This run uses the ASAP7 PDK with modified .lib files. The gates' delay, capacitance and power values were changed, so the results differ from those of the original ASAP7. The other PDK files (.lef, .gds, wire RC) are unchanged.

### config.mk
export PLATFORM = asap7
export DESIGN_NAME = div_handshake
export DESIGN_NICKNAME = d
export VERILOG_FILES = /design/src/rtl/div_handshake.sv
export SDC_FILE = /design/constraint.sdc
export NUM_CORES = 1
export LEC_CHECK = 0
export BUFFER_PORTS_ARGS = -buffer_cell BUFx2_ASAP7_75t_R
export CAP_MARGIN = 20
export CORE_ASPECT_RATIO = 1.75
export CORE_MARGIN = 1.5
export CORE_UTILIZATION = 50
export CORNER = WC
export CTS_BUF_LIST = BUFx8_ASAP7_75t_R
export DETAILED_ROUTE_END_ITERATION = 16
export PLACE_DENSITY_LB_ADDON = 0.25
export SLEW_MARGIN = 20
export SYNTH_ARGS = -nofsm -noshare
export SYNTH_HDL_FRONTEND = slang
export SYNTH_HIERARCHICAL = 1
export SYNTH_MINIMUM_KEEP_SIZE = 0
export SYNTH_SLANG_ARGS = --single-unit
export TNS_END_PERCENT = 100
export WC_NLDM_LIB_FILES = /design/modified/asap7sc7p5t_AO_RVT_SS_nldm_211120.lib /design/modified/asap7sc7p5t_INVBUF_RVT_SS_nldm_220122.lib /design/modified/asap7sc7p5t_OA_RVT_SS_nldm_211120.lib /design/modified/asap7sc7p5t_SIMPLE_RVT_SS_nldm_211120.lib /design/modified/asap7sc7p5t_SEQ_RVT_SS_nldm_220123.lib
### constraint.sdc
# times in ps, capacitances in fF
create_clock -name clk -period 1610 [get_ports clk]
set_clock_uncertainty 10 [all_clocks]
set_input_delay 241.5 -clock clk [delete_from_list [all_inputs] [get_ports clk]]
set_output_delay 241.5 -clock clk [all_outputs]
set_load 0.5 [all_outputs]
### src/rtl/div_handshake.sv
// Valid/ready wrapper around a combinational divider: operands are registered on
// acceptance, the divider is given LATENCY cycles to settle, then the result is held until taken.

module div_comb #(
    parameter int DIVIDEND = 6,
    parameter int DIVISOR  = 3
) (
    input  logic [DIVIDEND-1:0] dividend,
    input  logic [DIVISOR-1:0]  divisor,
    output logic [DIVIDEND-1:0] quotient,
    output logic [DIVISOR-1:0]  remainder
);
    logic [DIVISOR:0] rem;

    // Restoring long division; the partial remainder needs one guard bit.
    always_comb begin
        rem      = '0;
        quotient = '0;
        for (int i = DIVIDEND - 1; i >= 0; i--) begin
            rem = {rem[DIVISOR-1:0], dividend[i]};
            if (rem >= {1'b0, divisor}) begin
                rem         = rem - {1'b0, divisor};
                quotient[i] = 1'b1;
            end
        end
        remainder = rem[DIVISOR-1:0];
    end
endmodule

// Handshake semantics: a transfer happens at a rising edge where valid and ready are
// both 1; valid never depends on ready, and a producer holds its data until transfer.
module div_handshake #(
    parameter int DIVIDEND = 6,
    parameter int DIVISOR  = 3,
    parameter int LATENCY  = 2
) (
    input  logic                clk,
    input  logic                reset,
    input  logic                in_valid,
    output logic                in_ready,
    input  logic [DIVIDEND-1:0] in_dividend,
    input  logic [DIVISOR-1:0]  in_divisor,
    output logic                out_valid,
    input  logic                out_ready,
    output logic [DIVIDEND-1:0] out_quotient,
    output logic [DIVISOR-1:0]  out_remainder,
    output logic                out_dbz,
    output logic                busy,
    output logic [1:0]          fsm_state
);
    typedef enum logic [1:0] {
        S_IDLE = 2'd0,
        S_WAIT = 2'd1,
        S_DONE = 2'd2
    } state_t;

    state_t              state;
    logic [3:0]          count;
    logic [DIVIDEND-1:0] op_dividend;
    logic [DIVISOR-1:0]  op_divisor;
    logic [DIVIDEND-1:0] div_quotient;
    logic [DIVISOR-1:0]  div_remainder;
    logic                take;

    div_comb #(
        .DIVIDEND(DIVIDEND),
        .DIVISOR (DIVISOR)
    ) u_div (
        .dividend (op_dividend),
        .divisor  (op_divisor),
        .quotient (div_quotient),
        .remainder(div_remainder)
    );

    assign in_ready  = (state == S_IDLE) || ((state == S_DONE) && out_ready);
    assign take      = in_valid && in_ready;
    assign busy      = (state != S_IDLE);
    assign fsm_state = state;

    always_ff @(posedge clk) begin
        if (reset) begin
            state         <= S_IDLE;
            count         <= '0;
            op_dividend   <= '0;
            op_divisor    <= '0;
            out_valid     <= 1'b0;
            out_quotient  <= '0;
            out_remainder <= '0;
            out_dbz       <= 1'b0;
        end else if (take) begin
            // A zero divisor spends a single cycle in WAIT so its result is
            // presented one edge after the transfer, without waiting for the divider.
            op_dividend <= in_dividend;
            op_divisor  <= in_divisor;
            count       <= (in_divisor == '0) ? 4'd0 : 4'(LATENCY - 1);
            out_valid   <= 1'b0;
            state       <= S_WAIT;
        end else begin
            unique case (state)
                S_WAIT: begin
                    if (count == 4'd0) begin
                        if (op_divisor == '0) begin
                            out_quotient  <= '1;
                            out_remainder <= '0;
                            out_dbz       <= 1'b1;
                        end else begin
                            out_quotient  <= div_quotient;
                            out_remainder <= div_remainder;
                            out_dbz       <= 1'b0;
                        end
                        out_valid <= 1'b1;
                        state     <= S_DONE;
                    end else begin
                        count <= count - 4'd1;
                    end
                end
                S_DONE: begin
                    if (out_ready) begin
                        out_valid <= 1'b0;
                        state     <= S_IDLE;
                    end
                end
                default: ;
            endcase
        end
    end
endmodule

### asap7_excerpts/config.mk
# From asap7/config.mk (excerpt)
# The design's config.mk overrides what is set with ?=.
export DONT_USE_CELLS          = *x1p*_ASAP7* *xp*_ASAP7*
export DONT_USE_CELLS          += SDF* ICG*
export IO_PLACER_H             ?= M4
export IO_PLACER_V             ?= M5
export PLACE_DENSITY ?= 0.60
export MIN_ROUTING_LAYER       ?= M2
export MIN_CLK_ROUTING_LAYER   ?= M4
export MAX_ROUTING_LAYER       ?= M7
### asap7_excerpts/tech.lef
# From asap7/lef/asap7_tech_1x_201209.lef (excerpt)
LAYER M1
  TYPE ROUTING ;
  DIRECTION VERTICAL ;
  PITCH 0.036 ;
  WIDTH 0.018 ;
END M1
LAYER M2
  TYPE ROUTING ;
  DIRECTION HORIZONTAL ;
  WIDTH 0.018 ;
  PITCH 0.045 0.036 ;
END M2
LAYER M3
  TYPE ROUTING ;
  DIRECTION VERTICAL ;
  PITCH 0.036 ;
  WIDTH 0.018 ;
END M3
LAYER M4
  TYPE ROUTING ;
  DIRECTION HORIZONTAL ;
  PITCH 0.048 ;
  WIDTH 0.024 ;
END M4
LAYER M5
  TYPE ROUTING ;
  DIRECTION VERTICAL ;
  PITCH 0.048 ;
  WIDTH 0.024 ;
END M5
LAYER M6
  TYPE ROUTING ;
  DIRECTION HORIZONTAL ;
  PITCH 0.064 ;
  WIDTH 0.032 ;
END M6
LAYER M7
  TYPE ROUTING ;
  DIRECTION VERTICAL ;
  PITCH 0.064 ;
  WIDTH 0.032 ;
  TYPE ROUTING ;
  DIRECTION VERTICAL ;
END M7
# From asap7/lef/asap7sc7p5t_28_R_1x_220121a.lef (excerpt)
SITE asap7sc7p5t
  CLASS CORE ;
  SIZE 0.054 BY 0.270 ;
END asap7sc7p5t
### asap7_excerpts/setRC.tcl
# From asap7/setRC.tcl (excerpt)
# Resistance in kohm and capacitance in fF, per um of wire. Final timing uses extracted values instead.
set_layer_rc -layer M2 -resistance 4.62311E-02 -capacitance 1.84542E-01
set_layer_rc -layer M3 -resistance 3.63251E-02 -capacitance 1.53955E-01
set_layer_rc -layer M4 -resistance 2.03083E-02 -capacitance 1.89434E-01
set_layer_rc -layer M5 -resistance 1.93005E-02 -capacitance 1.71593E-01
set_layer_rc -layer M6 -resistance 1.18619E-02 -capacitance 1.76146E-01
set_layer_rc -layer M7 -resistance 1.25311E-02 -capacitance 1.47030E-01
set_wire_rc -signal -resistance 3.23151E-02 -capacitance 1.73323E-01
set_wire_rc -clock -resistance 5.13971E-02 -capacitance 1.44549E-01
### asap7_excerpts/modified/cells.lib
/* modified .lib: these are not the original PDK's values */
/* Excerpt of the modified library that the flow read. Cells: for some kinds of gate, the type with
   the most instances after synthesis of the first run. Some cells of the worst setup path after
   synthesis of the first run are included. Some of that path's arcs have their delay table, with
   only the index points near the path's slews and loads. Of an arc's conditions, only those that
   set its delay on the path are kept. The other tables are samples, cut to their first index
   points. Units and nominal conditions, the same in each file, are given once. Other cells,
   attributes and tables are omitted. */
/* /design/modified/asap7sc7p5t_AO_RVT_SS_nldm_211120.lib (modified) */
library (asap7sc7p5t_AO_RVT_SS_nldm_211120) {
  delay_model : table_lookup;
  capacitive_load_unit (1,ff);
  leakage_power_unit : "1pW";
  time_unit : "1ps";
  voltage_unit : "1V";
  nom_voltage : 0.63;
  lu_table_template (delay_template_7x7_x1) {
    variable_1 : input_net_transition;
    variable_2 : total_output_net_capacitance;
  }
  cell (AO21x1_ASAP7_75t_R) {
    area : 0.08748;
    leakage_power () {
      value : 3733.63;
    }
    pin (Y) {
      direction : output;
      function : "(A1 * A2) + (B)";
      timing () {
        related_pin : "A1";
        timing_sense : positive_unate;
        timing_type : combinational;
        cell_fall (delay_template_7x7_x1) {
          index_1 ("40, 80, 160");
          index_2 ("0.72, 1.44, 2.88");
          values ( \
            "40.3383, 45.0285, 53.0571", \
            "49.2938, 54.1962, 62.4311", \
            "61.2539, 66.4685, 74.9906" \
          );
        }
      }
    }
    pin (A1) {
      direction : input;
      capacitance : 0.432185;
    }
    pin (A2) {
      direction : input;
      capacitance : 0.443732;
    }
    pin (B) {
      direction : input;
      capacitance : 0.444478;
    }
  }
}
/* /design/modified/asap7sc7p5t_INVBUF_RVT_SS_nldm_220122.lib (modified) */
library (asap7sc7p5t_INVBUF_RVT_SS_nldm_211120) {
  lu_table_template (delay_template_7x7_x1) {
    variable_1 : input_net_transition;
    variable_2 : total_output_net_capacitance;
  }
  power_lut_template (power_template_7x7_x1) {
    variable_1 : input_transition_time;
    variable_2 : total_output_net_capacitance;
  }
  cell (BUFx2_ASAP7_75t_R) {
    area : 0.0729;
    leakage_power () {
      value : 5129.65;
    }
    pin (Y) {
      direction : output;
      function : "A";
    }
    pin (A) {
      direction : input;
      capacitance : 0.53689;
    }
  }
  cell (BUFx6f_ASAP7_75t_R) {
    area : 0.1458;
    pin (Y) {
      direction : output;
      function : "A";
      timing () {
        related_pin : "A";
        timing_sense : positive_unate;
        timing_type : combinational;
        cell_rise (delay_template_7x7_x1) {
          index_1 ("40, 80");
          index_2 ("2.88, 5.76");
          values ( \
            "51.9601, 57.8944", \
            "66.7215, 72.9651" \
          );
        }
      }
    }
    pin (A) {
      direction : input;
      capacitance : 1.18639;
    }
  }
  cell (INVx1_ASAP7_75t_R) {
    area : 0.04374;
    leakage_power () {
      value : 1506.25;
    }
    pin (Y) {
      direction : output;
      function : "!A";
      timing () {
        related_pin : "A";
        timing_sense : negative_unate;
        timing_type : combinational;
        cell_rise (delay_template_7x7_x1) {
          index_1 ("40, 80");
          index_2 ("1.44, 2.88, 5.76");
          values ( \
            "30.0453, 41.3345, 61.9884", \
            "40.3217, 55.9149, 79.0031" \
          );
        }
      }
      internal_power () {
        related_pin : "A";
        rise_power (power_template_7x7_x1) {
          index_1 ("5, 10, 20");
          index_2 ("0.72, 1.44");
          values ( \
            "0.0604034, 0.0613359", \
            "0.0586767, 0.0600058", \
            "0.0566982, 0.0576171" \
          );
        }
      }
    }
    pin (A) {
      direction : input;
      capacitance : 0.422499;
    }
  }
}
/* /design/modified/asap7sc7p5t_OA_RVT_SS_nldm_211120.lib (modified) */
library (asap7sc7p5t_OA_RVT_SS_nldm_211120) {
  lu_table_template (delay_template_7x7_x1) {
    variable_1 : input_net_transition;
    variable_2 : total_output_net_capacitance;
  }
  power_lut_template (power_template_7x7_x1) {
    variable_1 : input_transition_time;
    variable_2 : total_output_net_capacitance;
  }
  cell (OA211x2_ASAP7_75t_R) {
    area : 0.11664;
    leakage_power () {
      value : 6128.09;
    }
    pin (Y) {
      direction : output;
      function : "(A1 * B * C) + (A2 * B * C)";
      internal_power () {
        related_pin : "C";
        when : "(!A1 * A2 * B)";
        rise_power (power_template_7x7_x1) {
          index_1 ("5, 10");
          index_2 ("1.44, 2.88");
          values ( \
            "0.125457, 0.128745", \
            "0.124868, 0.128165" \
          );
        }
      }
    }
    pin (A1) {
      direction : input;
      capacitance : 0.447993;
    }
    pin (A2) {
      direction : input;
      capacitance : 0.476589;
    }
    pin (B) {
      direction : input;
      capacitance : 0.361293;
    }
    pin (C) {
      direction : input;
      capacitance : 0.371404;
    }
  }
  cell (OAI21x1_ASAP7_75t_R) {
    area : 0.11664;
    pin (Y) {
      direction : output;
      function : "(!A1 * !A2) + (!B)";
      timing () {
        related_pin : "B";
        timing_sense : negative_unate;
        timing_type : combinational;
        when : "(!A1 * A2)";
        cell_fall (delay_template_7x7_x1) {
          index_1 ("80, 160");
          index_2 ("1.44, 2.88, 5.76");
          values ( \
            "39.376, 50.7064, 68.804", \
            "52.4308, 67.804, 92.3115" \
          );
        }
      }
    }
    pin (A1) {
      direction : input;
      capacitance : 1.01796;
    }
    pin (A2) {
      direction : input;
      capacitance : 0.865623;
    }
    pin (B) {
      direction : input;
      capacitance : 1.15588;
    }
  }
}
/* /design/modified/asap7sc7p5t_SIMPLE_RVT_SS_nldm_211120.lib (modified) */
library (asap7sc7p5t_SIMPLE_RVT_SS_nldm_211120) {
  lu_table_template (delay_template_7x7_x1) {
    variable_1 : input_net_transition;
    variable_2 : total_output_net_capacitance;
  }
  cell (AND2x2_ASAP7_75t_R) {
    area : 0.08748;
    leakage_power () {
      value : 5239.63;
    }
    pin (Y) {
      direction : output;
      function : "(A * B)";
      timing () {
        related_pin : "A";
        timing_sense : positive_unate;
        timing_type : combinational;
        cell_rise (delay_template_7x7_x1) {
          index_1 ("5, 10");
          index_2 ("1.44, 2.88, 5.76");
          values ( \
            "29.1815, 35.0328, 45.3385", \
            "30.6521, 36.5004, 46.8134" \
          );
        }
      }
    }
    pin (A) {
      direction : input;
      capacitance : 0.465396;
    }
    pin (B) {
      direction : input;
      capacitance : 0.510004;
    }
  }
  cell (FAx1_ASAP7_75t_R) {
    area : 0.20412;
    leakage_power () {
      value : 6869.03;
    }
    pin (CON) {
      direction : output;
      function : "(!A * !B) + (!A * !CI) + (!B * !CI)";
      timing () {
        related_pin : "B";
        timing_sense : negative_unate;
        timing_type : combinational;
        when : "(!A * CI)";
        cell_rise (delay_template_7x7_x1) {
          index_1 ("20, 40, 80");
          index_2 ("0.72, 1.44, 2.88");
          values ( \
            "43.3833, 55.1563, 78.4525", \
            "50.7606, 62.5266, 85.4969", \
            "64.5499, 78.015, 100.934" \
          );
        }
      }
    }
    pin (SN) {
      direction : output;
      function : "(A * B * !CI) + (A * !B * CI) + (!A * B * CI) + (!A * !B * !CI)";
    }
    pin (A) {
      direction : input;
      capacitance : 1.61416;
    }
    pin (B) {
      direction : input;
      capacitance : 1.76618;
    }
    pin (CI) {
      direction : input;
      capacitance : 1.34026;
    }
  }
  cell (NAND2x1_ASAP7_75t_R) {
    area : 0.08748;
    leakage_power () {
      value : 2437.56;
    }
    pin (Y) {
      direction : output;
      function : "(!A) + (!B)";
      timing () {
        related_pin : "B";
        timing_sense : negative_unate;
        timing_type : combinational;
        cell_rise (delay_template_7x7_x1) {
          index_1 ("10, 20, 40, 80");
          index_2 ("2.88, 5.76, 11.52");
          values ( \
            "46.2315, 76.5192, 136.64", \
            "51.943, 82.4087, 142.521", \
            "63.9327, 94.2601, 154.211", \
            "85.7796, 118.638, 178.549" \
          );
        }
      }
    }
    pin (A) {
      direction : input;
      capacitance : 0.749168;
    }
    pin (B) {
      direction : input;
      capacitance : 0.7488;
    }
  }
  cell (NOR2x1_ASAP7_75t_R) {
    area : 0.08748;
    leakage_power () {
      value : 2880.89;
    }
    pin (Y) {
      direction : output;
      function : "(!A * !B)";
      timing () {
        related_pin : "B";
        timing_sense : negative_unate;
        timing_type : combinational;
        cell_fall (delay_template_7x7_x1) {
          index_1 ("20, 40, 80");
          index_2 ("0.72, 1.44, 2.88");
          values ( \
            "23.8073, 29.6927, 40.6688", \
            "31.7205, 39.7346, 52.2517", \
            "42.9566, 54.2399, 71.4172" \
          );
        }
      }
    }
    pin (A) {
      direction : input;
      capacitance : 0.893195;
    }
    pin (B) {
      direction : input;
      capacitance : 0.907871;
    }
  }
  cell (OR3x1_ASAP7_75t_R) {
    area : 0.08748;
    leakage_power () {
      value : 3052.42;
    }
    pin (Y) {
      direction : output;
      function : "(A) + (B) + (C)";
      timing () {
        related_pin : "A";
        timing_sense : positive_unate;
        timing_type : combinational;
        cell_fall (delay_template_7x7_x1) {
          index_1 ("10, 20");
          index_2 ("0.72, 1.44");
          values ( \
            "49.6255, 56.3123", \
            "52.3043, 58.9896" \
          );
        }
      }
    }
    pin (A) {
      direction : input;
      capacitance : 0.477786;
    }
    pin (B) {
      direction : input;
      capacitance : 0.444486;
    }
    pin (C) {
      direction : input;
      capacitance : 0.444939;
    }
  }
  cell (XNOR2x1_ASAP7_75t_R) {
    area : 0.17496;
    pin (Y) {
      direction : output;
      function : "(A * B) + (!A * !B)";
      timing () {
        related_pin : "B";
        timing_sense : positive_unate;
        timing_type : combinational;
        when : "A";
        cell_fall (delay_template_7x7_x1) {
          index_1 ("20, 40");
          index_2 ("2.88, 5.76, 11.52");
          values ( \
            "61.5513, 80.6782, 118.127", \
            "71.369, 90.5403, 128.035" \
          );
        }
      }
    }
    pin (A) {
      direction : input;
      capacitance : 1.36524;
    }
    pin (B) {
      direction : input;
      capacitance : 1.37388;
    }
  }
  cell (XOR2x2_ASAP7_75t_R) {
    area : 0.16038;
    leakage_power () {
      value : 5858.92;
    }
    pin (Y) {
      direction : output;
      function : "(A * !B) + (!A * B)";
    }
    pin (A) {
      direction : input;
      capacitance : 0.83031;
    }
    pin (B) {
      direction : input;
      capacitance : 0.883133;
    }
  }
}
/* /design/modified/asap7sc7p5t_SEQ_RVT_SS_nldm_220123.lib (modified) */
library (asap7sc7p5t_SEQ_RVT_SS_nldm_220123) {
  lu_table_template (delay_template_7x7) {
    variable_1 : input_net_transition;
    variable_2 : total_output_net_capacitance;
  }
  power_lut_template (passive_power_template_7x1) {
    variable_1 : input_transition_time;
  }
  cell (DFFHQNx1_ASAP7_75t_R) {
    area : 0.2916;
    leakage_power () {
      value : 4501.98;
    }
    pin (QN) {
      direction : output;
      function : "IQN";
      timing () {
        related_pin : "CLK";
        timing_sense : non_unate;
        timing_type : rising_edge;
        cell_fall (delay_template_7x7) {
          index_1 ("5, 10");
          index_2 ("0.72, 1.44");
          values ( \
            "82.0425, 91.9293", \
            "84.1999, 94.0815" \
          );
        }
      }
    }
    pin (CLK) {
      direction : input;
      capacitance : 0.334978;
      internal_power () {
        when : "(!D * !QN)";
        fall_power (passive_power_template_7x1) {
          index_1 ("5, 10");
          values ( \
            "0.365555, 0.363851" \
          );
        }
      }
    }
    pin (D) {
      direction : input;
      capacitance : 0.393545;
    }
    ff (IQN,IQNN) {
      clocked_on : "CLK";
      next_state : "!D";
    }
  }
}
The following results are with the modified .lib, not the original.
# ---- After elaboration in Yosys (flattened, before gate mapping)
# Index checks and enable logic that the tools add are counted.
dict set report classes {
  add_sub_neg 7
  magnitude_cmp 6
  n_eq_ne 7
  n_mux 26
  bitwise 1
  reduce_logical 16
}
# operator count
set op_table {}
lappend op_table {{3-bit 2-to-1 mux} 7}
lappend op_table {{4-bit by 3-bit greater-or-equal comparator with 1-bit output} 5}
lappend op_table {{3-bit subtractor} 5}
lappend op_table {{4-bit 2-to-1 mux} 3}
lappend op_table {{1-bit 2-to-1 mux} 11}
lappend op_table {{3-bit AND reduction} 3}
lappend op_table {{3-bit logical NOT} 2}
lappend op_table {{6-bit 2-to-1 mux} 1}
lappend op_table {{2-bit inequality test (second input constant)} 3}
lappend op_table {{3-bit inequality test (second input constant)} 2}
lappend op_table {{2-bit nonzero test} 3}
lappend op_table {{4-bit logical NOT} 1}
lappend op_table {{2-bit 2-to-1 mux} 2}
lappend op_table {{2-bit case mux with 2 select lines} 1}
lappend op_table {{4-bit by 1-bit subtractor with 4-bit output (second input constant)} 1}
lappend op_table {{1-bit by 3-bit greater-or-equal comparator with 1-bit output} 1}
lappend op_table {{3-bit nonzero test} 1}
lappend op_table {{1-bit by 3-bit subtractor with 3-bit output} 1}
lappend op_table {{2-bit by 1-bit equality test with 1-bit output (second input constant)} 1}
lappend op_table {{2-bit equality test (second input constant)} 1}
lappend op_table {{1-bit logical AND} 2}
lappend op_table {{2-bit logical NOT} 1}
lappend op_table {{1-bit case mux with 2 select lines} 1}
lappend op_table {{2-bit AND reduction} 1}
lappend op_table {{3 further kinds} 3}
dict set report totals {
  regBits 26
  in_bits 13
  output_inout_bits 15
  elab_cells 72
}

# ---- Logic depth before layout (Yosys ltp)
# Gate-level depths: netlist of the first run.
dict set report depth {
  word_depth 13
  depth_mapped 32
  mapped_depth_nobuf 27
}

# ---- Cells and area by module
# The synthesis of the first run kept the hierarchy.
# mod n_inst cells_each area_per_inst_um2 seq_area_each_um2
set modules_own_cells {}
lappend modules_own_cells {div_handshake 1 143 17.729 7.290}
lappend modules_own_cells {div_comb 1 117 12.612 0.000}

# ---- Worst setup path before layout of the first run
# OpenSTA, ideal clock, no wires.
dict set report synth_path {
  path_type {flip-flop to flip-flop}
  startpoint {reg op_divisor[2]}
  endpoint {reg out_quotient[0]}
  setup_time_ps 10.9
  t_arrival_ps 1722.9
  required_ps 1589.1
  path_slack_ps -133.9
  path_stages_with_launch 33
  n_path_buf 5
  period_less_slack_ps 1743.9
  path_cell_list {DFFHQNx1 > INVx1 > BUFx6f > INVx2 > NAND2x1 > OA21x2 > INVx2 > FAx1 > OAI21x1 > AO21x1 > XNOR2x1 > FAx1 > INVx1 > AND2x2 > OA31x2 > AO211x2 > AO31x2 > AND2x2 > FAx1 > INVx1 > OAI22x1 > NOR3x1 > OR2x2 > BUFx2 > FAx1 > BUFx2 > NOR2x1 > OR3x1 > OR2x2 > BUFx2 > OR3x1 > OA211x2 > BUFx6f}
}
dict set report synth_via {
  elab_chain_len 13
  word_cells_on_any_way 19
  classes_between {5 x add/sub; 6 x order compare; 7 x mux; 1 x reduce/logical}
}
# item line_no
set synth_rtl {}
lappend synth_rtl {{start, declared} 60} ;# logic [DIVISOR-1:0] op_divisor;
lappend synth_rtl {{start signal, assigned} 94} ;# op_divisor <= in_divisor;
lappend synth_rtl {{1-bit by 3-bit subtractor with 3-bit output / 1-bit by 3-bit greater-or-equal comparator with 1-bit output (equally long branches)} {22, 21}}
lappend synth_rtl {{3-bit 2-to-1 mux} 21} ;# if (rem >= {1'b0, divisor}) begin
lappend synth_rtl {{4-bit by 3-bit greater-or-equal comparator with 1-bit output / 3-bit subtractor (equally long branches)} {21, 22}}
lappend synth_rtl {{3-bit 2-to-1 mux} 21}
lappend synth_rtl {{4-bit by 3-bit greater-or-equal comparator with 1-bit output / 3-bit subtractor (equally long branches)} {21, 22}}
lappend synth_rtl {{3-bit 2-to-1 mux} 21}
lappend synth_rtl {{4-bit by 3-bit greater-or-equal comparator with 1-bit output / 3-bit subtractor (equally long branches)} {21, 22}}
lappend synth_rtl {{3-bit 2-to-1 mux} 21}
lappend synth_rtl {{4-bit by 3-bit greater-or-equal comparator with 1-bit output / 3-bit subtractor (equally long branches)} {21, 22}}
lappend synth_rtl {{3-bit 2-to-1 mux} 21}
lappend synth_rtl {{4-bit by 3-bit greater-or-equal comparator with 1-bit output (*)} 21}
lappend synth_rtl {{1-bit 2-to-1 mux (*)} 21}
lappend synth_rtl {{named net div_quotient[0]} 61} ;# logic [DIVIDEND-1:0] div_quotient;
lappend synth_rtl {{6-bit 2-to-1 mux (*)} 102} ;# if (op_divisor == '0) begin
lappend synth_rtl {{end signal, assigned} 107} ;# out_quotient <= div_quotient;
lappend synth_rtl {{end, declared} 45} ;# output logic [DIVIDEND-1:0] out_quotient,
# Mark *: on every way through the listed nets, which the timed path passes. The rest lies on a longest branch.
# A chain may end at the register's enable or synchronous reset.

# ---- Final worst setup path of the first run
dict set report layout_path {
  startpoint {reg op_divisor[0]}
  endpoint {reg out_remainder[0]}
}
dict set report layout_via {
  elab_chain_len 13
  word_cells_on_any_way 20
  classes_between {6 x add/sub; 6 x order compare; 7 x mux; 1 x reduce/logical}
}
# item line_no
set layout_rtl {}
lappend layout_rtl {{1-bit by 3-bit subtractor with 3-bit output / 1-bit by 3-bit greater-or-equal comparator with 1-bit output (equally long branches)} {22, 21}}
lappend layout_rtl {{3-bit 2-to-1 mux} 21}
lappend layout_rtl {{4-bit by 3-bit greater-or-equal comparator with 1-bit output / 3-bit subtractor (equally long branches)} {21, 22}}
lappend layout_rtl {{3-bit 2-to-1 mux} 21}
lappend layout_rtl {{4-bit by 3-bit greater-or-equal comparator with 1-bit output / 3-bit subtractor (equally long branches)} {21, 22}}
lappend layout_rtl {{3-bit 2-to-1 mux} 21}
lappend layout_rtl {{4-bit by 3-bit greater-or-equal comparator with 1-bit output / 3-bit subtractor (equally long branches)} {21, 22}}
lappend layout_rtl {{3-bit 2-to-1 mux} 21}
lappend layout_rtl {{4-bit by 3-bit greater-or-equal comparator with 1-bit output / 3-bit subtractor (equally long branches)} {21, 22}}
lappend layout_rtl {{3-bit 2-to-1 mux} 21}
lappend layout_rtl {{4-bit by 3-bit greater-or-equal comparator with 1-bit output} 21}
lappend layout_rtl {{3-bit 2-to-1 mux (*)} 21}
lappend layout_rtl {{named net div_remainder[0]} 62} ;# logic [DIVISOR-1:0] div_remainder;
lappend layout_rtl {{3-bit 2-to-1 mux (*)} 102}
lappend layout_rtl {{end signal, assigned} 108} ;# out_remainder <= div_remainder;
lappend layout_rtl {{end, declared} 46} ;# output logic [DIVISOR-1:0] out_remainder,
# Marked as above.

# ---- Use of the excerpt's cells after synthesis of the first run
# cell count total_area_um2
set synth_cells_by_type {}
lappend synth_cells_by_type {INVx1 37 1.618}
lappend synth_cells_by_type {DFFHQNx1 25 7.290}
lappend synth_cells_by_type {OA211x2 25 2.916}
lappend synth_cells_by_type {BUFx2 22 1.604}
lappend synth_cells_by_type {OR3x1 16 1.400}
lappend synth_cells_by_type {AND2x2 12 1.050}
lappend synth_cells_by_type {NAND2x1 10 0.875}
lappend synth_cells_by_type {BUFx6f 9 1.312}
lappend synth_cells_by_type {AO21x1 9 0.787}
lappend synth_cells_by_type {NOR2x1 8 0.700}
lappend synth_cells_by_type {FAx1 4 0.816}
lappend synth_cells_by_type {XOR2x2 3 0.481}
lappend synth_cells_by_type {OAI21x1 3 0.350}
lappend synth_cells_by_type {XNOR2x1 1 0.175}
lappend synth_cells_by_type {{other types (22)} 76 8.967}
lappend synth_cells_by_type {{all cells} 260 30.341}

# ---- Cell delays on the worst setup path before layout of the first run
# OpenSTA, ideal clock, no wires.
dict set report synth_launch {
  path_type {flip-flop to flip-flop}
  launch_clock_arrival_ps 0.0
}
# cell pins edge_in_out in_slew_ps output_load_fF arc_delay_ps t_out_ps
set synth_arcs {}
lappend synth_arcs {DFFHQNx1 {CLK -> QN} {rise -> fall} 0.0 0.99 83.6 83.6}
lappend synth_arcs {INVx1 {A -> Y} {fall -> rise} 40.7 2.07 35.2 118.8}
lappend synth_arcs {BUFx6f {A -> Y} {rise -> rise} 44.0 5.48 58.8 177.6}
lappend synth_arcs {INVx2 {A -> Y} {rise -> fall} 32.0 5.76 31.8 209.5}
lappend synth_arcs {NAND2x1 {B -> Y} {fall -> rise} 38.0 2.99 63.8 273.3}
lappend synth_arcs {OA21x2 {A2 -> Y} {rise -> rise} 92.5 2.62 66.6 339.9}
lappend synth_arcs {INVx2 {A -> Y} {rise -> fall} 33.9 2.24 20.9 360.8}
lappend synth_arcs {FAx1 {B -> CON} {fall -> rise} 21.4 2.55 73.6 434.3}
lappend synth_arcs {OAI21x1 {B -> Y} {rise -> fall} 134.5 1.86 52.4 486.7}
lappend synth_arcs {AO21x1 {A1 -> Y} {fall -> fall} 58.8 1.37 48.9 535.6}
lappend synth_arcs {XNOR2x1 {B -> Y} {fall -> fall} 22.9 3.11 64.5 600.1}
lappend synth_arcs {FAx1 {B -> CON} {fall -> rise} 59.9 1.26 67.1 667.2}
lappend synth_arcs {{[... 9 more ...]} - - - - - -}
lappend synth_arcs {NOR3x1 {C -> Y} {rise -> fall} 61.1 0.83 54.2 1135.2}
lappend synth_arcs {OR2x2 {A -> Y} {fall -> fall} 51.4 0.54 52.3 1187.5}
lappend synth_arcs {BUFx2 {A -> Y} {fall -> fall} 16.8 1.77 52.2 1239.7}
lappend synth_arcs {FAx1 {B -> CON} {fall -> rise} 26.3 0.54 42.7 1282.4}
lappend synth_arcs {BUFx2 {A -> Y} {rise -> rise} 68.3 5.44 92.2 1374.6}
lappend synth_arcs {NOR2x1 {B -> Y} {rise -> fall} 71.7 0.86 42.6 1417.2}
lappend synth_arcs {OR3x1 {C -> Y} {fall -> fall} 48.8 0.42 59.3 1476.5}
lappend synth_arcs {OR2x2 {B -> Y} {fall -> fall} 21.2 0.54 43.4 1519.9}
lappend synth_arcs {BUFx2 {A -> Y} {fall -> fall} 16.1 0.48 45.2 1565.1}
lappend synth_arcs {OR3x1 {A -> Y} {fall -> fall} 16.5 0.36 48.0 1613.0}
lappend synth_arcs {OA211x2 {B -> Y} {fall -> fall} 18.5 1.19 64.9 1678.0}
lappend synth_arcs {BUFx6f {A -> Y} {fall -> fall} 26.9 0.39 44.9 1722.9}
dict set report synth_path_end {
  t_arrival_ps 1722.9
  required_ps 1589.1
  path_slack_ps -133.9
}

The following results are with the modified .lib, not the original.
==> results of run 1 <==
## cells in the final DEF (no fill, tap or decap), types with 4 or more instances in the layout
cell type / Yosys / routed
INVx2_ASAP7_75t_R: 4 / 4
OA211x2_ASAP7_75t_R: 25 / 25
OR2x2_ASAP7_75t_R: 12 / 12
DFFHQNx1_ASAP7_75t_R: 25 / 25
AOI21x1_ASAP7_75t_R: 7 / 7
OR4x1_ASAP7_75t_R: 4 / 4
OA21x2_ASAP7_75t_R: 10 / 10
AOI211x1_ASAP7_75t_R: 4 / 4
NOR2x1_ASAP7_75t_R: 8 / 8
NAND2x1_ASAP7_75t_R: 10 / 9
OR3x1_ASAP7_75t_R: 16 / 16
AND3x1_ASAP7_75t_R: 11 / 11
AND4x1_ASAP7_75t_R: 4 / 4
FAx1_ASAP7_75t_R: 4 / 4
BUFx2_ASAP7_75t_R: 22 / 33
AO21x1_ASAP7_75t_R: 9 / 9
INVx1_ASAP7_75t_R: 37 / 35
AND2x2_ASAP7_75t_R: 12 / 12
## how the worst max path moves through the flow
stage / startpoint / to / slack (ps)
after floorplan: op_divisor[2]$_SDFFE_PP0P_ / out_quotient[0]$_SDFFE_PP0P_ / -22
after global placement: op_divisor[0]$_SDFFE_PP0P_ / out_remainder[0]$_SDFFE_PP0P_ / 98
after detailed placement: op_divisor[0]$_SDFFE_PP0P_ / out_remainder[0]$_SDFFE_PP0P_ / 71
after CTS: op_divisor[0]$_SDFFE_PP0P_ / out_remainder[0]$_SDFFE_PP0P_ / 68
after global routing: op_divisor[0]$_SDFFE_PP0P_ / out_remainder[0]$_SDFFE_PP0P_ / 9
final: op_divisor[0]$_SDFFE_PP0P_ / out_remainder[0]$_SDFFE_PP0P_ / 65
## kinds of logic after synthesis
kind of cell / Yosys count / synth area share (%)
XOR/XNOR: 5 / 2.691
AND/OR/NAND/NOR: 83 / 25.18
AO/OA/AOI/OAI: 69 / 28.78
buffers and inverters: 73 / 16.19
adder cells (fa/ha/maj): 5 / 3.123
flip-flops: 25 / 24.03
## power breakdown
part           internal [uW]  leakage [uW]  switching (uW)
registers               13.2        0.0971           0.579
clock network           2.73        0.0299            4.32
logic                   9.76         0.735            14.1
total                   25.6         0.862            19.0
## flip-flops by register name, summed over array words and instances (netlist names)
signal / count
out_dbz: 1
out_quotient: 6
out_valid: 1
op_divisor: 3
count: 4
out_remainder: 3
fsm_state: 1
op_dividend: 6
## through the flow
| stage | utilization (%) | TNS [ps] | instances |
|---|---|---|---|
| 2_1_floorplan | - | -21.87 | 260 |
| 3_3_place_gp | 55.23 | 0 | 336 |
| 3_5_place_dp | 55.23 | 0 | 336 |
| 4_1_cts | 56.28 | 0 | 340 |
| 5_1_grt | 56.28 | 0 | 340 |
| 6_report | 56.28 | 0 | 340 |
## per-layer routing
layer	track usage [%]	part of all wire, %
M3	14.77	58
M4	1.995	6.2
M6	0	0
M2	11.13	33
M5	1.616	2.2
M7	0	0
## tightest hold or removal path: stages, from the launching register on
cell                  delay, ps
DFFHQNx1_ASAP7_75t_R        110
OR3x1_ASAP7_75t_R            37
INVx1_ASAP7_75t_R            10
## layout make-up
class / instances / area share [%]
well taps: 74 / 6.581
repair buffers: 33 / 7.337
clock inverters: 1 / 0.2668
inverters: 42 / 6.492
multi-input cells: 162 / 55.49
clock buffers: 3 / 1.601
flip-flops and latches: 25 / 22.23
==> results.md, run 1 <==
Critical path:
- Counting buffers and inverters, the worst setup path is 27 cells deep.
- The highest-delay cell along the critical path is BUFx2_ASAP7_75t_R.
- The worst path required time is roughly 1700 ps.
- The worst setup path is captured at a flip-flop.
- The family with the most delay on the worst path is compound AO/OA/AOI/OAI gates.
- Of all nets on the critical path, the largest fanout is 8.
- The worst reg2reg path startpoint is op_divisor[0]$_SDFFE_PP0P_.
- The delay of the slowest critical-path stage is 105 ps.
- The element type at the critical path start is a flip-flop.
- The worst-case reg-to-reg path depth is 27.
- Data on the critical path arrives at its endpoint at 1644 ps.
- The reg-to-reg critical path endpoint is out_remainder[0]$_SDFFE_PP0P_.
- The dominant cell type by count on the critical path is FAx1_ASAP7_75t_R.
- Setup slack on the worst reg-to-reg path comes out at 65 ps.
- The number of buffers and inverters on the critical path is 5.
- The worst setup path is of the flip-flop to flip-flop kind.

Final layout:
- The filler cell count in the final layout is 338.
- The total number of nets in the final design is 284.
- 0 antenna diodes ended up in the layout.
- The final instance area is 32.79 sq um.
- Summing all flip-flop and latch instances after layout gives 7.290 sq um.
- The area of combinational cells with multiple inputs is about 18 sq um.
- The ratio of cells with drive above 1 in the final layout is 44.36%.
- The area growth from synthesis to layout is 8.073%.

STA:
- The number of slew-limit violations in the final report was 0.
- The total of endpoints with negative setup slack in the final report is 0.
- The measured slew at the worst slew-check pin is 213.1 ps.
- The headroom to the max-slew limit is 33.41%.
- The tightest hold path in the finished design has a slack of 115.2 ps.
- The post-route clock period utilization is 95.95%.
- The post-layout worst setup margin is around 65 ps.
- The worst path needs between 1500 and 2000 ps of the cycle, external delays included.
- The count of final hold-check violations is 0.
- Setup repair after global routing left no endpoint under its margin.
- Derived from the worst setup path, the maximum achievable clock frequency is 647.3 MHz.

Drt:
- The detailed-route DRC error count is 0.
- After detailed routing, the M4 layer carries 36 microns of wire.
- The overall routed net length is about 600 microns.
- In the detailed route, the total length drawn on M3 is 340 microns.
- The M2 wire length is between 150 and 200 microns.
- The count of nets left with antenna violations once routing finished came out at 0.
- The via density per instance is approximately 6.3.
- The routed wire length per instance is between 1.5 and 2 microns.
- The detailed-route via count is 2153.
- The first detailed-routing pass took 3 iterations.
- The number of DRC violations after detailed-routing iteration 0 is 59.

Synth:
- The synthesis-stage register bit count is 25.
- Counting instances in the post-synthesis netlist gives the leading cell types as INVx1_ASAP7_75t_R (37), DFFHQNx1_ASAP7_75t_R (25), OA211x2_ASAP7_75t_R (25).
- A synthesized cell averages ~0.12 sq um.
- The distinct cell type count of the synthesized netlist is 36.
- The number of nets in the synthesized netlist is roughly 280.
- The cell taking the most area after synthesis is DFFHQNx1_ASAP7_75t_R.
- The number of warnings issued by yosys is 33.
- Among all flip-flop cells after synthesis, the most frequent one is DFFHQNx1_ASAP7_75t_R.
- The top cell type by area accounts for roughly 24% of the synthesized area.
- Yosys attributes the largest share of cell area to DFFHQNx1_ASAP7_75t_R (24%), OA211x2_ASAP7_75t_R (9.6%), INVx1_ASAP7_75t_R (5.3%).
- The dominant cell by count in the synthesized netlist is INVx1_ASAP7_75t_R.
- Of the synthesized area, sequential elements account for 24.03%.
- In this run the cell area of the synthesized design comes to around 30 sq um.
- The number of cells produced by synthesis is 260.
- Counting flops with an async set or reset pin after synthesis yields a share of 0%.

Hold path:
- For hold timing, the worst endpoint is count[3]$_SDFFE_PP0P_.
- The number of instances on the worst hold path is 2.
- The launch instance of the worst min-delay path is count[3]$_SDFFE_PP0P_.
- The type of the most critical hold path is flip-flop to flip-flop.

GRT:
- Entering global routing, the biggest net connects 21 pins.
- The number of global-route vias before repair is 2149.
- The first global-routing pass estimated 955 microns of wire.
- The total congestion overflow after global routing is 0.
- Across every metal layer, demand over resource in global routing totals 6.185%.

Placement:
- The total of buffers placed on input and output ports is 27.
- At the end of routability-driven placement, the weighted congestion stood at 0.5469.
- The placed wire-length estimate after detailed placement is 467.7 microns.
- The minimum setup slack after placement is a little over 70 ps.
- Summing all placed instances gives a cell area of 32.18 sq um.

Power:
- The completed layout was analyzed and its total power is ~45 uW.
- The largest vdd supply drop is ~0.0006 V.
- The total leakage power is 0.8625 uW.
- Dividing total power by cell area gives a power density of around 1400 mW/mm^2.

Clocking:
- Post-CTS repair changed the size of 0 cells.
- The number of H-tree branching levels is 1.
- The later pin in the worst-skew pair is clocked with a latency of around 110 ps.
- The root buffer selected by CTS is BUFx8_ASAP7_75t_R.
- The clock-pin transition on the worst setup and hold timing paths is 40 ps.
- The clock net in this run drives a total of 25 sinks.
- The TritonCTS clock tree is built.
- The clock buffer count from CTS is 3.
- The buffers inserted during post-CTS setup optimization is 0.
- The hold-fix buffer count after cts is 0.
- The clock passes through at most 2 buffers.

Floorplan:
- The height of the die is approximately 13 microns.
- The starting density of the core is a little over half.
- The floorplan step defined a die boundary enclosing roughly 120 sq um.
- The I/O pin total is 28.
- The core region area is 58.26 sq um.
- The die boundary width is about 9 microns.
- Row generation in the floorplan step produced 37 rows.

Status:
- The run finished with clean final reports.

Job:
- Across the run, the number of max-cap violations was 0.
(Power assumes the default switching activity.)
==> run 2: changes to the inputs <==
- CORE_MARGIN: 1.5 -> unset
The following results are with the modified .lib, not the original.
==> results.md, run 2 (same netlist as run 1, synthesis figures left out) <==
STA:
- The post-layout worst setup margin was 71.56 ps (was 65.17 ps).
- The headroom to the max-slew limit is 35.77% (was 33.41%).
- The shortest period the worst path allows was 1538 ps (was 1545 ps).
- The number of slew-limit violations in the final report is 0 (unchanged).
- Setup repair after global routing missed its margin: false (unchanged).
- The measured slew at the worst slew-check pin was 205.5 ps (was 213.1 ps).
- The highest clock rate was 650.0 MHz (was 647.3 MHz).
- The count of final hold-check violations came to 0 (unchanged).
- The post-route clock period utilization is 95.56% (was 95.95%).
- The total of endpoints with negative setup slack in the final report was 0 (unchanged).

Status:
- Outcome: finished clean (unchanged).

Clocking:
- The clock-pin transition on the worst setup and hold timing paths was 40 ps (about the same).
- The clock sink total is 25 (unchanged).
- The number of H-tree branching levels is 1 (unchanged).
- The TritonCTS clock tree is built (unchanged).
- The root buffer selected by CTS is BUFx8_ASAP7_75t_R (unchanged).
- The clock buffer count from CTS is 3 (unchanged).
- The largest buffer count on any clock path is 2 (unchanged).
- The insertion delay of the later-clocked pin in the worst-skew pair is 109 ps (was 108 ps).

Placement:
- The total of buffers placed on input and output ports is 27 (unchanged).
- The count of placed standard cells including taps was 336 (unchanged).
- The minimum setup slack after placement was 60.57 ps (was 71.14 ps).
- The total cell area at the placement stage is 32.18 sq um (unchanged).
- The placed wire-length estimate after detailed placement was 447.1 microns (was 467.7 microns).
- The final weighted congestion in routability-driven placement is 0.5336 (was 0.5469).

Final layout:
- The total number of nets in the final design is 284 (unchanged).
- The final instance area is 32.83 sq um (was 32.79 sq um).
- The antenna diode count is 0 (unchanged).
- The layout overhead on the synthesized area is 8.217% (was 8.073%).
- The number of non-filler instances in the completed layout was 340 (unchanged).
- The ratio of cells with drive above 1 in the final layout is 44.36% (unchanged).
- Most frequent cells in the layout: INVx1_ASAP7_75t_R (35), BUFx2_ASAP7_75t_R (32), OA211x2_ASAP7_75t_R (25), DFFHQNx1_ASAP7_75t_R (25), OR3x1_ASAP7_75t_R (16) (was INVx1_ASAP7_75t_R (35), BUFx2_ASAP7_75t_R (33), OA211x2_ASAP7_75t_R (25), DFFHQNx1_ASAP7_75t_R (25), OR3x1_ASAP7_75t_R (16)).
- The most common cell after layout, fill and taps aside was INVx1_ASAP7_75t_R (unchanged).
- Registers with the most flip-flops: op_dividend x6, out_quotient x6, count x4 (unchanged).

Drt:
- The M2 wire length is 186 microns (was 194 microns).
- The overall routed net length came to 552 microns (was 585 microns).
- The total M3 wirelength after detailed routing was 317 microns (was 340 microns).
- The number of DRC violations after detailed-routing iteration 0 came to 40 (was 59).
- The number of detailed-route iterations in the first pass is 3 (unchanged).
- The routed wire length per instance was 1.624 microns (was 1.721 microns).
- The via density per instance is 6.400 (was 6.332).
- The detailed-route DRC error count came to 0 (unchanged).
- The detailed-route via count was 2176 (was 2153).
- The post-detailed-route count of antenna-violating nets is 0 (unchanged).
- The detailed-routed wire length on M4 is 33 microns (was 36 microns).

Critical path:
- The element type at the critical path start is a flip-flop (unchanged).
- The type of element capturing the critical path is a flip-flop (unchanged).
- The delay of the slowest critical-path stage came to 100 ps (was 105 ps).
- The data arrival time of the critical path was 1615 ps (was 1644 ps).
- The worst path required time was 1687 ps (was 1709 ps).
- The highest fanout seen on the critical path came to 7 (was 8).
- The highest-delay cell along the critical path is DFFHQNx1_ASAP7_75t_R (was BUFx2_ASAP7_75t_R).
- The dominant cell type by count on the critical path is FAx1_ASAP7_75t_R (unchanged).
- The type of the worst setup path is flip-flop to flip-flop (unchanged).

GRT:
- The number of global-route vias before repair is 2070 (was 2149).
- The largest net degree at the start of global routing came to 21 (unchanged).
- The first-pass GRT wire length is 891 microns (was 955 microns).
- The total congestion overflow after global routing was 0 (unchanged).
- The overall global routing resource usage came to 7.261% (was 6.185%).

Floorplan:
- The starting density of the core is 52.08% (unchanged).
- The floorplan die area is 97.05 sq um (was 118.2 sq um).
- The I/O pin total came to 28 (unchanged).
- The floorplan row count is 37 (unchanged).
- The height of the die is 12.30 microns (was 13.30 microns).
- The die boundary width is 7.888 microns (was 8.888 microns).
- The core region area is 58.26 sq um (unchanged).

Hold path:
- The type of the most critical hold path is flip-flop to flip-flop (unchanged).

Job:
- The max-capacitance violation count is 0 (unchanged).

Power:
- The cell area power density is 1384 mW/mm^2 (was 1387 mW/mm^2).
- The total leakage power was 0.8659 uW (was 0.8625 uW).
- The largest vdd supply drop is 0.0007762 V (was 0.0006049 V).
[run 2: cell types whose count changed in the layout (fill, tap and decap cells not counted)]
cell,previous run,this run
INVx4_ASAP7_75t_R,1,0
BUFx2_ASAP7_75t_R,33,32
BUFx3_ASAP7_75t_R,0,1
INVx6_ASAP7_75t_R,0,1
[run 2: layout make-up]
cell class                 count  area [sq um]
inverter                      42         2.129
clock buffer                   3        0.5249
timing repair buffer          33         2.420
tap                           74         2.158
sequential                    25         7.290
fill                         343         25.43
multi-input combinational    162         18.20
clock inverter                 1        0.1166
[run 2: timing repair]
action / CTS / global route
hold buffers: 0 / 0
resized for setup: 0 / 1
setup endpoints to repair: 0 / 1
setup buffers: 0 / 0
[run 2: worst paths after layout]
| path | from | endpoint | slack [ps] | cells after the start |
|---|---|---|---|---|
| min | count[3]$_SDFFE_PP0P_ | count[3]$_SDFFE_PP0P_ | 113 | 2 |
| min reg2reg | count[3]$_SDFFE_PP0P_ | count[3]$_SDFFE_PP0P_ | 113 | 2 |
| max | op_divisor[0]$_SDFFE_PP0P_ | out_remainder[0]$_SDFFE_PP0P_ | 72 | 27 |
| max reg2reg | op_divisor[0]$_SDFFE_PP0P_ | out_remainder[0]$_SDFFE_PP0P_ | 72 | 27 |
[run 2: worst max-delay path: cells and delay by family, from the launching register on]
kind / cells / cell delay, ps
AOI/OAI and AO/OA: 9 / 423
and+or+nand+nor: 8 / 354
adders and majority gates: 4 / 300
buffers and inverters: 5 / 260
DFF: 1 / 100
xor gates and xnor gates: 1 / 67
[run 2: per-layer routing]
metal  share of wire [%]  vias up  track usage, %
M1                     -      877               -
M2                    34     1187           12.90
M3                    57       95           17.40
M4                   6.0       17           2.088
M5                   2.7        0           2.249
M6                     0        0               0
M7                     0        -               0
[run 2: power breakdown]
group	leakage, uW	switching, uW	internal, uW	total (uW)
registers	0.0971	0.581	13.2	13.8
logic	0.737	14.0	9.78	24.5
clock network	0.0314	4.27	2.81	7.12
[run 2: through the flow]
stage               hold slack, ps  setup TNS, ps  power (uW)  utilization [%]
floorplan                    105.7         -21.87       36.96                -
CTS                          114.4              0       45.59            56.33
detailed placement           114.9              0       38.79            55.23
finish                       112.7              0       45.44            56.36
global route                 121.6              0       47.61            56.36
global placement             112.1              0       38.69            55.23
==> run 3: changes to the inputs <==
- ABC_AREA: unset -> 1
The following results are with the modified .lib, not the original.
==> results.md, run 3 <==
Status:
- Outcome: finished clean (unchanged).

Floorplan:
- The starting density of the core came to 51.55% (was 52.08%).
- The floorplan die area was 95.57 sq um (was 97.05 sq um).
- The core region area came to 57.72 sq um (was 58.26 sq um).
- The die boundary width is 7.831 microns (was 7.888 microns).
- The floorplan row count is 37 (unchanged).
- The I/O pin total is 28 (unchanged).
- The height of the die was 12.20 microns (was 12.30 microns).

GRT:
- The overall global routing resource usage was 6.276% (was 7.261%).
- The largest net degree at the start of global routing is 19 (was 21).
- The number of global-route vias before repair is 1928 (was 2070).
- The first-pass GRT wire length is 783 microns (was 891 microns).
- The total congestion overflow after global routing was 0 (unchanged).

Synth:
- The mean area per synthesized cell is 0.1158 sq um (was 0.1167 sq um).
- The cell taking the most area after synthesis is DFFHQNx1_ASAP7_75t_R (unchanged).
- The share of the synthesized netlist area taken by xor and xnor gates is 2.156% (was 2.691%).
- The compound-cell area share of the yosys netlist is 39.00% (was 28.78%).
- The dominant cell by count in the synthesized netlist was INVx1_ASAP7_75t_R (unchanged).
- The number of nets in the synthesized netlist is 274 (was 277).
- The post-synthesis instance area came to 29.76 sq um (was 30.34 sq um).
- The number of cells produced by synthesis is 257 (was 260).
- The combinational family with the most area after synthesis is compound AO/OA/AOI/OAI gates (unchanged).
- The proportion of netlist area held by the largest area contributor is 24.50% (was 24.03%).
- The post-synthesis simple-gate area fraction is 17.34% (was 25.18%).
- The sequential element share of the synthesized area is 24.50% (was 24.03%).
- The arithmetic-cell share of the synthesized area counting full adders, half adders and majority gates is 2.744% (was 3.123%).
- Cell types occupying the most area after synthesis: DFFHQNx1_ASAP7_75t_R (24%), AOI21x1_ASAP7_75t_R (21%), INVx1_ASAP7_75t_R (8.5%) (was DFFHQNx1_ASAP7_75t_R (24%), OA211x2_ASAP7_75t_R (9.6%), INVx1_ASAP7_75t_R (5.3%)).
- The share of flip-flops with an asynchronous set or reset after synthesis is 0% (unchanged).
- The distinct cell type count of the synthesized netlist is 29 (was 36).
- Synth top cells by count: INVx1_ASAP7_75t_R (58), AOI21x1_ASAP7_75t_R (54), DFFHQNx1_ASAP7_75t_R (25) (was INVx1_ASAP7_75t_R (37), DFFHQNx1_ASAP7_75t_R (25), OA211x2_ASAP7_75t_R (25)).
- The synthesis-stage register bit count is 25 (unchanged).
- The number of warnings issued by yosys is 33 (unchanged).
- The most used flip-flop cell after synthesis is DFFHQNx1_ASAP7_75t_R (unchanged).

Final layout:
- Most frequent cells in the layout: INVx1_ASAP7_75t_R (58), AOI21x1_ASAP7_75t_R (54), BUFx2_ASAP7_75t_R (32) (was INVx1_ASAP7_75t_R (35), BUFx2_ASAP7_75t_R (32), OA211x2_ASAP7_75t_R (25), DFFHQNx1_ASAP7_75t_R (25), OR3x1_ASAP7_75t_R (16)).
- The area of combinational cells with multiple inputs was 18.23 sq um (was 18.20 sq um).
- The antenna diode count is 0 (unchanged).
- The filler cell count in the final layout is 336 (was 343).
- The total number of nets in the final design is 297 (was 284).
- The area occupied by registers is 7.290 sq um (unchanged).
- Registers with the most flip-flops: op_dividend x6, out_quotient x6, count x4 (unchanged).
- The ratio of cells with drive above 1 in the final layout is 27.24% (was 44.36%).
- The most common cell after layout, fill and taps aside is INVx1_ASAP7_75t_R (unchanged).
- The final instance area was 33.43 sq um (was 32.83 sq um).
- The layout overhead on the synthesized area is 12.35% (was 8.217%).

Critical path:
- The worst reg2reg path startpoint was op_dividend[5]$_SDFFE_PP0P_ (was op_divisor[0]$_SDFFE_PP0P_).
- The minimum setup slack among reg-to-reg paths is 95 ps (was 72 ps).
- The type of the worst setup path is flip-flop to flip-flop (unchanged).
- The worst-case reg-to-reg path depth is 36 (was 27).
- The reg-to-reg critical path endpoint is out_remainder[2]$_SDFFE_PP0P_ (was out_remainder[0]$_SDFFE_PP0P_).
- The highest fanout seen on the critical path is 4 (was 7).
- The worst path required time is 1700 ps (was 1687 ps).
- The highest-delay cell along the critical path was DFFHQNx1_ASAP7_75t_R (unchanged).
- The element type at the critical path start is a flip-flop (unchanged).
- The data arrival time of the critical path was 1604 ps (was 1615 ps).
- The delay of the slowest critical-path stage is 104 ps (was 100 ps).
- The type of element capturing the critical path was a flip-flop (unchanged).
- The dominant cell type by count on the critical path was INVx1_ASAP7_75t_R (was FAx1_ASAP7_75t_R).

Placement:
- The total cell area at the placement stage is 32.75 sq um (was 32.18 sq um).
- The total of buffers placed on input and output ports came to 27 (unchanged).
- The final weighted congestion in routability-driven placement is 0.5116 (was 0.5336).
- The placed wire-length estimate after detailed placement is 386.5 microns (was 447.1 microns).

Clocking:
- The root buffer selected by CTS is BUFx8_ASAP7_75t_R (unchanged).
- The insertion delay of the later-clocked pin in the worst-skew pair is 107 ps (was 109 ps).
- The number of H-tree branching levels is 1 (unchanged).
- The clock-pin transition on the worst setup and hold timing paths is 38 ps (was 40 ps).
- The clock sink total was 25 (unchanged).
- The largest buffer count on any clock path is 2 (unchanged).
- The clock buffer count from CTS is 3 (unchanged).
- The TritonCTS clock tree is built (unchanged).

STA:
- The post-route clock period utilization is 94.08% (was 95.56%).
- Setup repair after global routing missed its margin: false (unchanged).
- The setup TNS after final layout came to 0 ps (unchanged).
- The measured slew at the worst slew-check pin is 207.8 ps (was 205.5 ps).
- The headroom to the max-slew limit is 35.07% (was 35.77%).
- The total of endpoints with negative setup slack in the final report is 0 (unchanged).
- The number of slew-limit violations in the final report is 0 (unchanged).
- The shortest period the worst path allows is 1515 ps (was 1538 ps).
- The highest clock rate is 660.2 MHz (was 650.0 MHz).
- The count of final hold-check violations is 0 (unchanged).
- The tightest hold margin is 76.71 ps (was 112.7 ps).

Power:
- The largest vdd supply drop is 0.0006926 V (was 0.0007762 V).
- The total leakage power was 0.7589 uW (was 0.8659 uW).
- The cell area power density is 1390 mW/mm^2 (was 1384 mW/mm^2).

Drt:
- The via density per instance is 5.255 (was 6.400).
- The number of DRC violations after detailed-routing iteration 0 came to 19 (was 40).
- The detailed-route DRC error count came to 0 (unchanged).
- The overall routed net length is 441 microns (was 552 microns).
- The detailed-route via count is 1855 (was 2176).
- The post-detailed-route count of antenna-violating nets is 0 (unchanged).
- The number of detailed-route iterations in the first pass is 3 (unchanged).
- The routed wire length per instance is 1.249 microns (was 1.624 microns).

Hold path:
- The type of the most critical hold path is flip-flop to flip-flop (unchanged).
- The launch instance of the worst min-delay path is op_dividend[4]$_SDFFE_PP0P_ (was count[3]$_SDFFE_PP0P_).
- The number of instances on the worst hold path is 1 (was 2).
- The capture endpoint of the worst hold path is op_dividend[4]$_SDFFE_PP0P_ (was count[3]$_SDFFE_PP0P_).

Job:
- The max-capacitance violation count is 0 (unchanged).
==> run 3: logic make-up (layout without fill, tap and decap cells) <==
family | count (synthesis) | after routing
AO/OA/AOI/OAI | 94 | 94
buffers and inverters | 76 | 98
AND/OR/NAND/NOR | 54 | 54
flip-flops | 25 | 25
adder cells (fa/ha/maj) | 4 | 4
XOR/XNOR | 4 | 4
==> run 3: worst max path at each step <==
| stage | from | endpoint | slack [ps] | depth (start not counted) |
|---|---|---|---|---|
| after floorplan | op_divisor[0]$_SDFFE_PP0P_ | out_remainder[2]$_SDFFE_PP0P_ | 96 | 37 |
| after global placement | op_divisor[0]$_SDFFE_PP0P_ | out_remainder[2]$_SDFFE_PP0P_ | 105 | 35 |
| after detailed placement | op_dividend[5]$_SDFFE_PP0P_ | out_remainder[2]$_SDFFE_PP0P_ | 81 | 36 |
| after CTS | op_dividend[5]$_SDFFE_PP0P_ | out_remainder[2]$_SDFFE_PP0P_ | 70 | 36 |
| after global routing | op_dividend[5]$_SDFFE_PP0P_ | out_remainder[2]$_SDFFE_PP0P_ | 4 | 36 |
| final | op_dividend[5]$_SDFFE_PP0P_ | out_remainder[2]$_SDFFE_PP0P_ | 95 | 36 |
==> run 3: timing repair <==
action / in CTS / in global routing
setup endpoints to repair: 0 / 1
hold buffers: 0 / 0
setup buffers: 0 / 1
gates resized for setup: 0 / 0
==> run 3: per-stage QoR <==
step                total power, uW  setup slack (ps)  utilization [%]  instances
CTS                           46.92             70.18            57.79        352
global route                  49.25             4.359            57.92        353
detailed placement            40.48             80.97            56.73        348
global placement              40.22             104.8            56.73        348
finish                        46.49             95.37            57.92        353
floorplan                     37.69             95.63                -        257
==> run 3: routing by layer <==
layer / GRT usage, % / wire [microns] / vias to the layer above
M7: 0 / 0 / -
M1: - / - / 849
M2: 10.74 / 137 / 945
M4: 1.831 / 21 / 19
M3: 15.36 / 265 / 42
M6: 0 / 0 / 0
M5: 1.903 / 17 / 0
==> run 3: final cells by class <==
type	instances	area share, %
tap	74	6.454
clock buffer	3	1.570
sequential	25	21.81
inverter	62	8.417
timing repair buffer	32	6.978
multi-input combinational	156	54.51
clock inverter	1	0.2617
==> run 3: worst max-delay path, delay by kind of cell (launching register included) <==
kind | cells | cell delay (ps)
compound gates | 12 | 350
fa+ha+maj | 4 | 250
buf+inv | 11 | 305
flops | 1 | 104
simple gates | 9 | 484
==> run 3: power breakdown <==
| part | leakage (uW) | internal [uW] | switching [uW] |
|---|---|---|---|
| sequential | 0.0971 | 13.2 | 0.798 |
| combinational | 0.632 | 8.00 | 16.9 |
| clock | 0.0299 | 2.73 | 4.03 |
| total | 0.759 | 24.0 | 21.8 |
